File: src/rtl/pr_shell_pkg.sv
// Shared definitions for the partial-reconfiguration shell: isolation FSM state encoding
// and the per-state registered output table.
package pr_shell_pkg;

    typedef enum logic [1:0] {
        StActive    = 2'd0,
        StDrain     = 2'd1,
        StDecoupled = 2'd2,
        StRelease   = 2'd3
    } pr_state_e;

    typedef struct packed {
        logic block_new;
        logic decouple;
        logic user_rst;
        logic decouple_ack;
    } pr_out_t;

    function automatic pr_out_t state_outputs(input pr_state_e st);
        pr_out_t o;
        unique case (st)
            StActive:    o = '{block_new: 1'b0, decouple: 1'b0, user_rst: 1'b0, decouple_ack: 1'b0};
            StDrain:     o = '{block_new: 1'b1, decouple: 1'b0, user_rst: 1'b0, decouple_ack: 1'b0};
            StDecoupled: o = '{block_new: 1'b1, decouple: 1'b1, user_rst: 1'b1, decouple_ack: 1'b1};
            StRelease:   o = '{block_new: 1'b1, decouple: 1'b0, user_rst: 1'b1, decouple_ack: 1'b0};
            default:     o = '{block_new: 1'b1, decouple: 1'b0, user_rst: 1'b1, decouple_ack: 1'b0};
        endcase
        return o;
    endfunction

endpackage

File: src/rtl/pr_txn_counter.sv
// Up/down saturating outstanding-transaction counter; err pulses on overflow or underflow
// attempts (the count holds in both cases).
module pr_txn_counter #(
    parameter int unsigned CNT_W = 8
) (
    input  logic             clk,
    input  logic             rst,
    input  logic             en,
    input  logic             clr,
    input  logic             inc,
    input  logic             dec,
    output logic [CNT_W-1:0] count,
    output logic             err
);

    localparam logic [CNT_W-1:0] CntMax = '1;

    logic [CNT_W-1:0] count_q, count_d;

    always_comb begin
        count_d = count_q;
        err     = 1'b0;
        if (clr) begin
            count_d = '0;
        end else if (en) begin
            if (inc && !dec) begin
                if (count_q == CntMax) err = 1'b1;
                else                   count_d = count_q + 1'b1;
            end else if (dec && !inc) begin
                if (count_q == '0) err = 1'b1;
                else               count_d = count_q - 1'b1;
            end
        end
    end

    always_ff @(posedge clk) begin
        if (rst) count_q <= '0;
        else     count_q <= count_d;
    end

    assign count = count_q;

endmodule

File: src/rtl/pr_isolation_ctrl.sv
// Isolation controller for a reconfigurable user partition: drains outstanding AXI
// transactions, isolates the boundary, then holds the partition in reset on release.
module pr_isolation_ctrl
    import pr_shell_pkg::*;
#(
    parameter int unsigned CNT_W         = 8,
    parameter int unsigned DRAIN_TIMEOUT = 4096,
    parameter int unsigned RST_HOLD      = 16
) (
    input  logic clk,
    input  logic rst,
    input  logic decouple_req,
    input  logic aw_fire,
    input  logic ar_fire,
    input  logic b_fire,
    input  logic r_fire,
    input  logic err_clr,
    output logic block_new,
    output logic decouple,
    output logic user_rst,
    output logic decouple_ack,
    output logic drain_timeout,
    output logic protocol_err
);

    // One timer serves both the drain timeout and the reset hold; size it for the larger.
    localparam int unsigned TmrMax = (DRAIN_TIMEOUT > RST_HOLD) ? DRAIN_TIMEOUT : RST_HOLD;
    localparam int unsigned TmrW   = $clog2(TmrMax + 1);
    localparam logic [TmrW-1:0] DrainLast = TmrW'(DRAIN_TIMEOUT - 1);
    localparam logic [TmrW-1:0] HoldLast  = TmrW'(RST_HOLD - 1);

    pr_state_e        state_q, state_d;
    logic [TmrW-1:0]  tmr_q, tmr_d;
    pr_out_t          out_q;
    logic             drain_timeout_q, drain_timeout_d;
    logic             protocol_err_q, protocol_err_d;
    logic             timeout_set;

    logic [CNT_W-1:0] wr_cnt, rd_cnt;
    logic             wr_err, rd_err;
    logic             cnt_en, cnt_clr;

    // Fires only count while the user side is live; isolation wipes anything left over.
    assign cnt_en  = (state_q == StActive) || (state_q == StDrain);
    assign cnt_clr = (state_q == StDecoupled);

    pr_txn_counter #(.CNT_W(CNT_W)) u_wr_cnt (
        .clk   (clk),
        .rst   (rst),
        .en    (cnt_en),
        .clr   (cnt_clr),
        .inc   (aw_fire),
        .dec   (b_fire),
        .count (wr_cnt),
        .err   (wr_err)
    );

    pr_txn_counter #(.CNT_W(CNT_W)) u_rd_cnt (
        .clk   (clk),
        .rst   (rst),
        .en    (cnt_en),
        .clr   (cnt_clr),
        .inc   (ar_fire),
        .dec   (r_fire),
        .count (rd_cnt),
        .err   (rd_err)
    );

    always_comb begin
        state_d     = state_q;
        tmr_d       = tmr_q + 1'b1;
        timeout_set = 1'b0;
        unique case (state_q)
            StActive: begin
                tmr_d = '0;
                if (decouple_req) state_d = StDrain;
            end
            StDrain: begin
                // Abort beats both clean completion and timeout.
                if (!decouple_req) begin
                    state_d = StActive;
                    tmr_d   = '0;
                end else if (wr_cnt == '0 && rd_cnt == '0) begin
                    state_d = StDecoupled;
                    tmr_d   = '0;
                end else if (tmr_q == DrainLast) begin
                    state_d     = StDecoupled;
                    tmr_d       = '0;
                    timeout_set = 1'b1;
                end
            end
            StDecoupled: begin
                tmr_d = '0;
                if (!decouple_req) state_d = StRelease;
            end
            StRelease: begin
                if (tmr_q == HoldLast) begin
                    state_d = StActive;
                    tmr_d   = '0;
                end
            end
            default: begin
                state_d = StRelease;
                tmr_d   = '0;
            end
        endcase
    end

    assign drain_timeout_d = timeout_set || (drain_timeout_q && !err_clr);
    assign protocol_err_d  = wr_err || rd_err || (protocol_err_q && !err_clr);

    always_ff @(posedge clk) begin
        if (rst) begin
            state_q         <= StRelease;
            tmr_q           <= '0;
            out_q           <= state_outputs(StRelease);
            drain_timeout_q <= 1'b0;
            protocol_err_q  <= 1'b0;
        end else begin
            state_q         <= state_d;
            tmr_q           <= tmr_d;
            out_q           <= state_outputs(state_d);
            drain_timeout_q <= drain_timeout_d;
            protocol_err_q  <= protocol_err_d;
        end
    end

    assign block_new     = out_q.block_new;
    assign decouple      = out_q.decouple;
    assign user_rst      = out_q.user_rst;
    assign decouple_ack  = out_q.decouple_ack;
    assign drain_timeout = drain_timeout_q;
    assign protocol_err  = protocol_err_q;

endmodule
File: config.mk
export PLATFORM = ihp-sg13g2
export DESIGN_NAME = pr_isolation_ctrl
export DESIGN_NICKNAME = d
export VERILOG_FILES = /design/src/rtl/pr_shell_pkg.sv /design/src/rtl/pr_txn_counter.sv /design/src/rtl/pr_isolation_ctrl.sv
export SDC_FILE = /design/constraint.sdc
export NUM_CORES = 1
export LEC_CHECK = 0
export BUFFER_PORTS_ARGS = -buffer_cell sg13g2_buf_2
export CAP_MARGIN = 20
export CORE_MARGIN = 20
export CORE_UTILIZATION = 43
export CTS_BUF_LIST = sg13g2_buf_16
export CTS_CLUSTER_DIAMETER = 30
export CTS_CLUSTER_SIZE = 4
export DETAILED_ROUTE_END_ITERATION = 10
export SYNTH_ARGS = -nofsm -noshare
export SYNTH_HDL_FRONTEND = slang
export SYNTH_SLANG_ARGS = --single-unit
export TNS_END_PERCENT = 20
File: constraint.sdc
create_clock -name clk -period 2.45 [get_ports clk]
set_input_delay 0.49 -clock clk [delete_from_list [all_inputs] [get_ports clk]]
set_output_delay 0.49 -clock clk [all_outputs]
set_load 0.03 [all_outputs]
# ---- Word-level counts from Yosys, hierarchy flattened
# Index checks and enable logic that the tools add are counted.
dict set report op_classes {
  div_mod_pow 0
  add_sub_neg 5
  n_lt_le_gt_ge 0
  shift 0
  n_reduce_logical 26
  eq_ne 14
  n_bitwise 0
  multipliers 0
  n_mux 37
}
# cell count
set op_table {}
lappend op_table {{2-to-1 mux 8 bit} 8}
lappend op_table {{2-to-1 mux 13 bit} 4}
lappend op_table {{case mux 13 bit (3 select lines)} 1}
lappend op_table {{adder 8 x 1 -> 8 bit (second input constant)} 2}
lappend op_table {{== test 8 bit (second input constant)} 2}
lappend op_table {{logical NOT 8 bit} 2}
lappend op_table {{2-to-1 mux 1 bit} 16}
lappend op_table {{case mux 4 bit (4 select lines)} 1}
lappend op_table {{subtractor 8 x 1 -> 8 bit (second input constant)} 2}
lappend op_table {{adder 13 x 1 -> 13 bit (second input constant)} 1}
lappend op_table {{== test 13 x 12 -> 1 bit (second input constant)} 1}
lappend op_table {{== test 13 x 4 -> 1 bit (second input constant)} 1}
lappend op_table {{2-to-1 mux 2 bit} 6}
lappend op_table {{== test 2 bit (second input constant)} 4}
lappend op_table {{case mux 2 bit (4 select lines)} 1}
lappend op_table {{AND reduction 4 bit} 2}
lappend op_table {{logical AND 1 bit} 7}
lappend op_table {{logical NOT 1 bit} 5}
lappend op_table {{== test 2 x 1 -> 1 bit (second input constant)} 2}
lappend op_table {{logical NOT 2 bit} 2}
lappend op_table {{logical OR 1 bit} 4}
lappend op_table {{!= test 2 x 1 -> 1 bit (second input constant)} 2}
lappend op_table {{!= test 2 bit (second input constant)} 2}
lappend op_table {{nonzero test 2 bit} 2}
lappend op_table {{OR reduction 2 bit} 2}
dict set report totals {
  latch_bits 0
  output_inout_bits 6
  ramBits 0
  in_bits 8
  n_memories 0
  rom_bits 0
  ff_bits 37
}

# ---- Logic depth before layout (Yosys ltp)
# Gate-level depths: netlist (run 1).
dict set report depth {
  word_depth 8
  mapped_depth 7
}

# ---- Hierarchy
# Synthesis (run 1) repeated with hierarchy kept, for this count alone.
dict set report unflattened {
  hier_cells 280
  area_unflattened_um2 4260.0
}
# mod seq_area_each_um2 n_inst cells_each area_per_inst_um2
set modules_own_cells {}
lappend modules_own_cells {pr_txn_counter 391.9 2 88 1257.3}
lappend modules_own_cells {pr_isolation_ctrl 930.8 1 104 1745.4}

# ---- Worst setup path before layout (run 1)
# No wires, ideal clock.
dict set report synth_path {
  path_kind {input to register}
  from {input b_fire}
  to {register u_wr_cnt.count_q[3] (netlist: u_wr_cnt.count[3])}
  setup_time_ns 0.127
  stages 6
  slack_ns 1.064
  required_time_ns 2.323
  t_arrival_ns 1.259
  cell_sequence {nand3b_1 > nor4_2 > a221oi_1 > buf_4 > a21o_1 > a21oi_1}
}
dict set report synth_between {
  elab_chain_len 4
  elab_cells_between_ends 8
  classes_between {eq/ne (2); mux (1); reduce/logical (5)}
}
# element line
set synth_lines {}
lappend synth_lines {{start, declared} pr_isolation_ctrl.sv:15} ;# input logic b_fire,
lappend synth_lines {{logical NOT 1 bit} pr_txn_counter.sv:26} ;# if (inc && !dec) begin
lappend synth_lines {{logical AND 1 bit} pr_txn_counter.sv:26}
lappend synth_lines {{!= test 2 bit (no source line), or another cell as far along} --}
lappend synth_lines {{AND reduction 4 bit (no source line)} --}
lappend synth_lines {{end signal, assigned} pr_txn_counter.sv:38} ;# else count_q <= count_d;
lappend synth_lines {{end, declared} pr_txn_counter.sv:18} ;# logic [CNT_W-1:0] count_q, count_d;
# Parallel ways exist; a longest one is shown, timed or not.
# A chain may end at the register's enable or synchronous reset.

# ---- Worst setup path in the final report (run 1)
dict set report layout_path {
  from {register u_rd_cnt.count_q[0] (netlist: u_rd_cnt.count[0])}
  to {register tmr_q[4]}
}
dict set report layout_between {
  elab_chain_len 5
}
# element line
set layout_lines {}
lappend layout_lines {{start, declared} pr_txn_counter.sv:18}
lappend layout_lines {{start signal, assigned} pr_txn_counter.sv:38}
lappend layout_lines {{logical NOT 8 bit} pr_isolation_ctrl.sv:83} ;# end else if (wr_cnt == '0 && rd_cnt == '0) begin
lappend layout_lines {{logical AND 1 bit} pr_isolation_ctrl.sv:83}
lappend layout_lines {{2-to-1 mux 13 bit} pr_isolation_ctrl.sv:83}
lappend layout_lines {{2-to-1 mux 13 bit} pr_isolation_ctrl.sv:80} ;# if (!decouple_req) begin
lappend layout_lines {{case mux 13 bit (3 select lines)} pr_isolation_ctrl.sv:73} ;# unique case (state_q)
lappend layout_lines {{end signal, assigned} pr_isolation_ctrl.sv:121} ;# tmr_q <= tmr_d;
lappend layout_lines {{end, declared} pr_isolation_ctrl.sv:33} ;# logic [TmrW-1:0] tmr_q, tmr_d;
# No other way between the ends.

==> results of run 1 <==
-- registers in the layout, indices dropped and copies added, names as in the netlist --
name / cells
tmr_q: 13
u_rd_cnt.count: 8
u_wr_cnt.count: 8
state_q: 2
block_new: 1
decouple: 1
drain_timeout: 1
protocol_err: 1
-- path summary, 6_finish.rpt --
check                  end  slack [ns]
max               tmr_q[4]        0.88
min          drain_timeout        0.30
max reg2reg       tmr_q[4]        0.88
min reg2reg  drain_timeout        0.30
-- cells by family after synthesis --
logic type,count (synthesis),share of synthesized area [%]
AO/OA/AOI/OAI,58,14.7
XOR/XNOR,15,5.51
buffers and inverters,24,5.42
flip-flops,35,43.4
multiplexers,2,0.919
other,1,0.184
AND/OR/NAND/NOR,118,29.8
-- power by group through the flow --
stage	registers, W	logic (W)	clock network [W]
after floorplan	0.000780	0.0000305	0
after global placement	0.000781	0.0000401	0
after detailed placement	0.000781	0.0000404	0
after CTS	0.000775	0.0000408	0.000751
after global routing	0.000775	0.0000472	0.000778
final	0.000776	0.0000412	0.000736
-- synthesized netlist by cell type (5+ instances only) --
library cell and count:
inv_1 15, nand2b_1 7, nor3_1 11, or3_1 6, nor2_2 11, nand3_1 13
xor2_1 8, nand2_1 15, a21o_1 8, o21ai_1 19, dfrbpq_1 35, nor2_1 22
a21oi_1 24, xnor2_1 7, nor4_2 5
-- area by class of cell --
cell class                      instances  area [um^2]
Sequential cell                        35         1710
Timing Repair Buffer                   20          169
Fill cell                             505         4000
Multi-Input combinational cell        193         2010
Inverter                               15         81.6
Clock buffer                            9          408
Tie cell                               35          254
Clock inverter                          5         27.2
-- metrics by stage --
step                power [W]  util (%)  hold WS [ns]
CTS                   0.00157      53.9         0.306
floorplan            0.000811         -         0.288
detailed placement   0.000821      48.8         0.300
finish                0.00155      53.9         0.299
global route          0.00160      53.9         0.326
global placement     0.000821      48.8         0.291
-- placed cells by master, fill, tap and decap left out, drive strengths merged --
cell and n:
tiehi 35, nand2b 8, o21ai 19, xor2 8, a22oi 3, a221oi 3
nand3b 1, a21oi 25, or4 2, nor2 33, nor3 11, or2 2
xnor2 7, and3 3, or3 7, mux2 2, nand4 4, buf 29
nand3 13, nor2b 4, dfrbpq 35, and4 2, a21o 8, nor4 9
inv 20, nand2 15, and2 4
-- critical path, delay by kind of cell, from the launching register on --
family | cells | cell delay [ns]
compound gates | 2 | 0.43
buf+inv | 1 | 0.29
flops | 1 | 0.24
simple gates | 3 | 0.48
-- per-layer routing --
metal	up-vias	GRT usage (%)	wire [um]
Metal4	0	0	63
Metal3	8	7.21	2450
Metal1	993	-	-
Metal2	749	12.9	3400
Metal5	-	0	0
==> results_dict.tcl, run 1 <==
set metrics [dict create \
    status "finished, final reports clean" \
    power.share.switching_pct 14.6 \
    final-setup-viol-count 0 \
    fanout_violations 0 \
    grt_start_max_net_pins 9 \
    dpl.cell_count 298 \
    synth_top_area_share_pct 43.4 \
    crit_path_top_delay_cell "o21ai_1" \
    finClkSkew_ns 0.00334 \
    timing_worst_slew_pin_value_ns 0.428 \
    layout.cells.non_filler 312 \
    gp_congestion 0.453 \
    synth_cells 253 \
    dp_slack_ns 0.732 \
    dr.first_iter.drc_count 119 \
    hold_class "flip-flop to flip-flop" \
    setup_ws_ns 0.876 \
    pwr-share-comb_pct 2.7 \
    htreeDepth 3 \
    r2r-start "u_rd_cnt.count[0]" \
    synth-seq-area-share_pct 43.4 \
    cts_buffers 9 \
    design.die.area_um2 18400 \
    max-cap-violations 0 \
    io_pins 14 \
    cp-startpoint "u_rd_cnt.count[0]" \
    grt-ovfl-total 0 \
    ys_ff_latch 35 \
    power.density_nw_per_um2 333 \
    dpl_cell_area_um2 4230 \
    period_share_pct 64.2 \
    slew_headroom_pct 82.9 \
    synthTopCellsByArea "dfrbpq_1 (43%), a21oi_1 (5.5%), o21ai_1 (4.4%), nor2_1 (4.0%), nor2_2 (3.0%)" \
    fp-row-count 24 \
    cts.sinks 35 \
    drt_wl_total_um 5910 \
    clock_latency_ns 0.16 \
    design_area_um2 4670 \
    cp-end-kind "flip-flop" \
    p_sw_w 0.000227 \
    ctsRootBufferMaster "buf_16" \
    syn_to_final_growth_pct 18.2 \
    crit_required_ns 2.48 \
    drtPass1Iterations 4 \
    synth_top_flop_cell "dfrbpq_1" \
    cts_tree "built" \
    chipHeight_um 136 \
    clock_power_share_pct 47.4 \
    crit_arrival_ns 1.60 \
    worst-r2r-cell-count 6 \
    min_from "drain_timeout" \
    drv_slew 0 \
    drive_gt1_share_pct 14.1 \
    die_w_um 136 \
    dp.final_hpwl_um 4480 \
    port_buffers 13 \
    cts.path.max_buffers 2 \
    p_seq_share_pct 49.9 \
    cp_max_fo 8 \
    vias_per_cell 5.61 \
    postRouteAntennaNets 0 \
    vias 1750 \
    postCtsSetupBuffers 0 \
    grt_pass1_wl_um 9880 \
    antenna_found_initial 0 \
    start_kind "flip-flop" \
    taps 0 \
    grt_pass1_vias 1731 \
    whs_path_depth 2 \
    drc 0 \
    post_cts_resized 0 \
    cpPeakStageDelay_ns 0.33 \
    avgSynthCellArea_um2 15.6 \
    start_util_pct 45.6 \
    routedWlPerCell_um 18.9 \
    hold_viol 0 \
    grtUsageTotal_pct 4.85 \
    max_freq_mhz 635 \
    ir_drop_v 0.00225 \
    yosys_warnings 1 \
    finalSetupTns_ns 0 \
    syn_area_um2 3950 \
    rsz0062_at_grt "no" \
    synth_cell_types 38 \
    diodes 0 \
    post-route-min-period_ns 1.57 \
    p_int_w 0.00133 \
    path_clk_slew_ns 0.02 \
    critPathKind "flip-flop to flip-flop" \
    num-nets-final 317 \
    core_um2 8670 \
    crit_chain "nor4_2, and2_2, a21oi_2, o21ai_1, buf_1, nor4_1" \
    synth_top_area_cell "dfrbpq_1" \
    p_leak_nw 270 \
    cts_hold_buf 0 \
]
(Power assumes the default switching activity.)
==> run 2: changes to the inputs <==
Clock period 2.45 ns to 1.5 ns, I/O delays scaled along.
==> results_dict.tcl, run 2 (synthesized netlist as in run 1, its figures left out) <==
set metrics [dict create \
    status "finished, final reports clean" \
    grtUsageTotal_pct 4.72 \
    timing_worst_slew_pin_value_ns 0.256 \
    hold_viol 0 \
    grt_pass1_vias 1841 \
    crit_arrival_ns 1.37 \
    rsz0062_at_grt "no" \
    drt_wl_total_um 5750 \
    hold_class "flip-flop to flip-flop" \
    finalSetupTns_ns 0 \
    syn_to_final_growth_pct 19.5 \
    path_clk_slew_ns 0.02 \
    start_util_pct 45.6 \
    htreeDepth 3 \
    drive_gt1_share_pct 14.1 \
    routedWlPerCell_um 18.0 \
    layout_common_cells "dfrbpq_1 (35), tiehi (35), a21oi_1 (24), nor2_1 (22), inv_1 (20)" \
    start_kind "flip-flop" \
    cts_hold_buf 0 \
    crit_required_ns 1.53 \
    finClkSkew_ns 0.00321 \
    crit_path_top_delay_cell "dfrbpq_1" \
    p_leak_nw 271 \
    cpPeakStageDelay_ns 0.27 \
    dpl_cell_area_um2 4280 \
    max_freq_mhz 747 \
    max-cap-violations 0 \
    cts_buffers 9 \
    grt_start_max_net_pins 9 \
    regMostFlops "tmr_q" \
    cp_max_fo 8 \
    chipHeight_um 136 \
    vias 1781 \
    dp.final_hpwl_um 4500 \
    fanout_violations 0 \
    critPathKind "flip-flop to flip-flop" \
    die_w_um 136 \
    cts.path.max_buffers 2 \
    gp_congestion 0.453 \
    taps 0 \
    grt-ovfl-total 0 \
    dr.first_iter.drc_count 110 \
    core_um2 8670 \
    crit_chain "and4_2, nand3_1, a22oi_1, buf_1, or3_1, a21oi_1" \
    clock_latency_ns 0.16 \
    period_share_pct 89.2 \
    num-nets-final 324 \
    cp-end-kind "flip-flop" \
    largest_reg_flops 13 \
    postRouteAntennaNets 0 \
    ctsRootBufferMaster "buf_16" \
    cts.sinks 35 \
    postCtsSetupBuffers 0 \
    num-fill-cells 487 \
    post-route-min-period_ns 1.34 \
    drtPass1Iterations 4 \
    final-setup-viol-count 0 \
    design.die.area_um2 18400 \
    power.density_nw_per_um2 539 \
    post_cts_resized 0 \
    drv_slew 0 \
    antenna_found_initial 0 \
    design_area_um2 4720 \
    ir_drop_v 0.00757 \
    multi_input_area_um2 2010 \
    regArea_um2 1710 \
    vias_per_cell 5.58 \
    drc 0 \
    port_buffers 13 \
    diodes 0 \
    cts_tree "built" \
    slew_headroom_pct 89.8 \
    io_pins 14 \
    fp-row-count 24 \
    grt_pass1_wl_um 9960 \
]
## run 2: path summary, 6_finish.rpt
path | depth (start not counted) | to | start | slack (ns)
worst max register to register | 6 | u_rd_cnt.count[2] | u_rd_cnt.count[0] | 0.16
worst min register to register | 2 | drain_timeout | drain_timeout | 0.30
worst max-delay path | 6 | u_rd_cnt.count[2] | u_rd_cnt.count[0] | 0.16
worst min-delay path | 2 | drain_timeout | drain_timeout | 0.30
## run 2: final cells by class
class,count,area share (%)
Tie cell,35,5.38
Multi-Input combinational cell,193,42.6
Inverter,15,1.73
Timing Repair Buffer,27,4.69
Sequential cell,35,36.3
Clock inverter,5,0.577
Clock buffer,9,8.65
## run 2: per-layer routing
layer	global-route usage, %	up-vias	routed length, um
Metal1	-	1006	-
Metal2	11.8	759	3140
Metal3	7.58	16	2550
Metal4	0	0	53
Metal5	0	-	0
## run 2: worst max-delay path, delay by kind of cell, from the launching register on
kind | cells | cell delay (ns)
buffers and inverters | 1 | 0.22
AO/OA/AOI/OAI | 2 | 0.29
AND/OR/NAND/NOR | 3 | 0.44
flip-flops | 1 | 0.27
## run 2: where the power goes
part	switching [W]	total [W]	internal [W]
clock	0.000329	0.00121	0.000880
combinational	0.0000435	0.0000685	0.0000249
sequential	0.00000453	0.00127	0.00126
total	0.000377	0.00254	0.00217
## run 2: through the flow
step | util, % | std cells | power (W) | setup WS (ns) | hold WS [ns]
after floorplan | - | 287 | 0.00132 | 0.304 | 0.288
after global placement | 49.4 | 305 | 0.00134 | 0.176 | 0.296
after detailed placement | 49.4 | 305 | 0.00134 | 0.165 | 0.295
after CTS | 54.5 | 319 | 0.00257 | 0.159 | 0.304
after global routing | 54.5 | 319 | 0.00262 | 0.0380 | 0.324
final | 54.5 | 319 | 0.00254 | 0.162 | 0.301
==> run 3: changes to the inputs <==
Settings changed: SETUP_SLACK_MARGIN set to 0.4.
==> results_dict.tcl, run 3 (synthesized netlist as in run 1, its figures left out) <==
set metrics [dict create \
    dpl_cell_area_um2 4300 \
    gp_congestion 0.453 \
    postRouteAntennaNets 0 \
    dp_slack_ns 0.186 \
    max-cap-violations 0 \
    setup_ws_ns 0.367 \
    vias_per_cell 5.52 \
    clock_latency_ns 0.16 \
    start_kind "flip-flop" \
    dr.first_iter.drc_count 144 \
    drc 0 \
    grt_start_max_net_pins 9 \
    vias 1953 \
    diodes 0 \
    drive_gt1_share_pct 21.5 \
    drv_slew 0 \
    final_common_cell "buf_1" \
    drt_wl_total_um 6790 \
    ir_drop_v 0.00355 \
    taps 0 \
    ctsRootBufferMaster "buf_16" \
    fin_util_pct 58.6 \
    port_buffers 13 \
    slew_headroom_pct 90.0 \
    design.die.area_um2 18400 \
    cts_hold_buf 0 \
    critPathKind "flip-flop to flip-flop" \
    num-nets-final 359 \
    timing_worst_slew_pin_value_ns 0.250 \
    design_area_um2 5080 \
    finClkSkew_ns 0.00369 \
    fp-row-count 24 \
    cts_tree "built" \
    hold_ws_ns 0.304 \
    hold_class "flip-flop to flip-flop" \
    die_w_um 136 \
    fanout_violations 0 \
    largest_reg_flops 13 \
    start_util_pct 45.6 \
    grt_pass1_vias 1961 \
    cts.sinks 35 \
    crit_required_ns 1.54 \
    cp_max_fo 5 \
    crit_arrival_ns 1.17 \
    routedWlPerCell_um 19.2 \
    cp-end-kind "flip-flop" \
    grtUsageTotal_pct 5.27 \
    path_clk_slew_ns 0.02 \
    grt_pass1_wl_um 10800 \
    finalSetupTns_ns 0 \
    post-route-min-period_ns 1.13 \
    final-setup-viol-count 0 \
    cts.path.max_buffers 2 \
    syn_to_final_growth_pct 28.7 \
    drtPass1Iterations 4 \
    p_leak_nw 249 \
    dp.final_hpwl_um 4630 \
    grt-ovfl-total 0 \
    chipHeight_um 136 \
    htreeDepth 3 \
    period_share_pct 75.6 \
    cts_buffers 9 \
    rsz0062_at_grt "yes" \
    core_um2 8670 \
    antenna_found_initial 0 \
    max_freq_mhz 882 \
    hold_viol 0 \
    power.density_nw_per_um2 505 \
    io_pins 14 \
    status "finished, final reports clean" \
    regMostFlops "tmr_q" \
    layout_common_cells "buf_1 (36), tiehi (35), a21oi_1 (23), buf_2 (23)" \
]
## run 3: cell count changes in the layout (fill, tap and decap cells not counted), sizes merged
| cell | delta |
|---|---|
| buf | +35 |
## run 3: worst paths after layout
check / slack (ns) / end / depth (start not counted) / start
max: 0.37 / u_wr_cnt.count[2] / 6 / u_wr_cnt.count[1]
min reg2reg: 0.30 / protocol_err / 2 / protocol_err
max reg2reg: 0.37 / u_wr_cnt.count[2] / 6 / u_wr_cnt.count[1]
min: 0.30 / protocol_err / 2 / protocol_err
## run 3: final cells by class
class                   count  area, um^2
fillers                   489        3580
multi-input cells         193        2050
repair buffers             62         523
inverters                  15        81.6
flip-flops and latches     35        1740
tie cells                  35         254
clock buffers               9         408
clock inverters             5        27.2
## run 3: metal layers
layer | GRT usage (%) | up-vias | wire length [um]
Metal4 | 0 | 2 | 114
Metal2 | 14.0 | 839 | 3990
Metal5 | 0 | - | 4
Metal1 | - | 1084 | -
Metal3 | 7.82 | 28 | 2680
## run 3: metrics by stage
stage	std cells	total power, W
floorplan	287	0.00132
global placement	306	0.00134
detailed placement	306	0.00134
CTS	344	0.00258
global route	354	0.00264
finish	354	0.00257
## run 3: timing repair
item / CTS / global route
endpoints found under the setup margin: 30 / 33
cloned: 0 / 0
setup buffers: 24 / 10
gates resized for setup: 21 / 9
pin swaps: 11 / 15
## run 3: power by group
| group | internal (W) | total [W] | switching [W] |
|---|---|---|---|
| combinational | 0.0000307 | 0.0000785 | 0.0000478 |
| sequential | 0.00126 | 0.00127 | 0.00000461 |
| clock | 0.000880 | 0.00122 | 0.000339 |
## run 3: critical path, cell delays in order (launching register included)
cell and delay, ns:
dfrbpq_2 0.19, or4_2 0.26, o21ai_1 0.13, a221oi_1 0.12, buf_2 0.13, a21o_1 0.12, a21oi_1 0.06
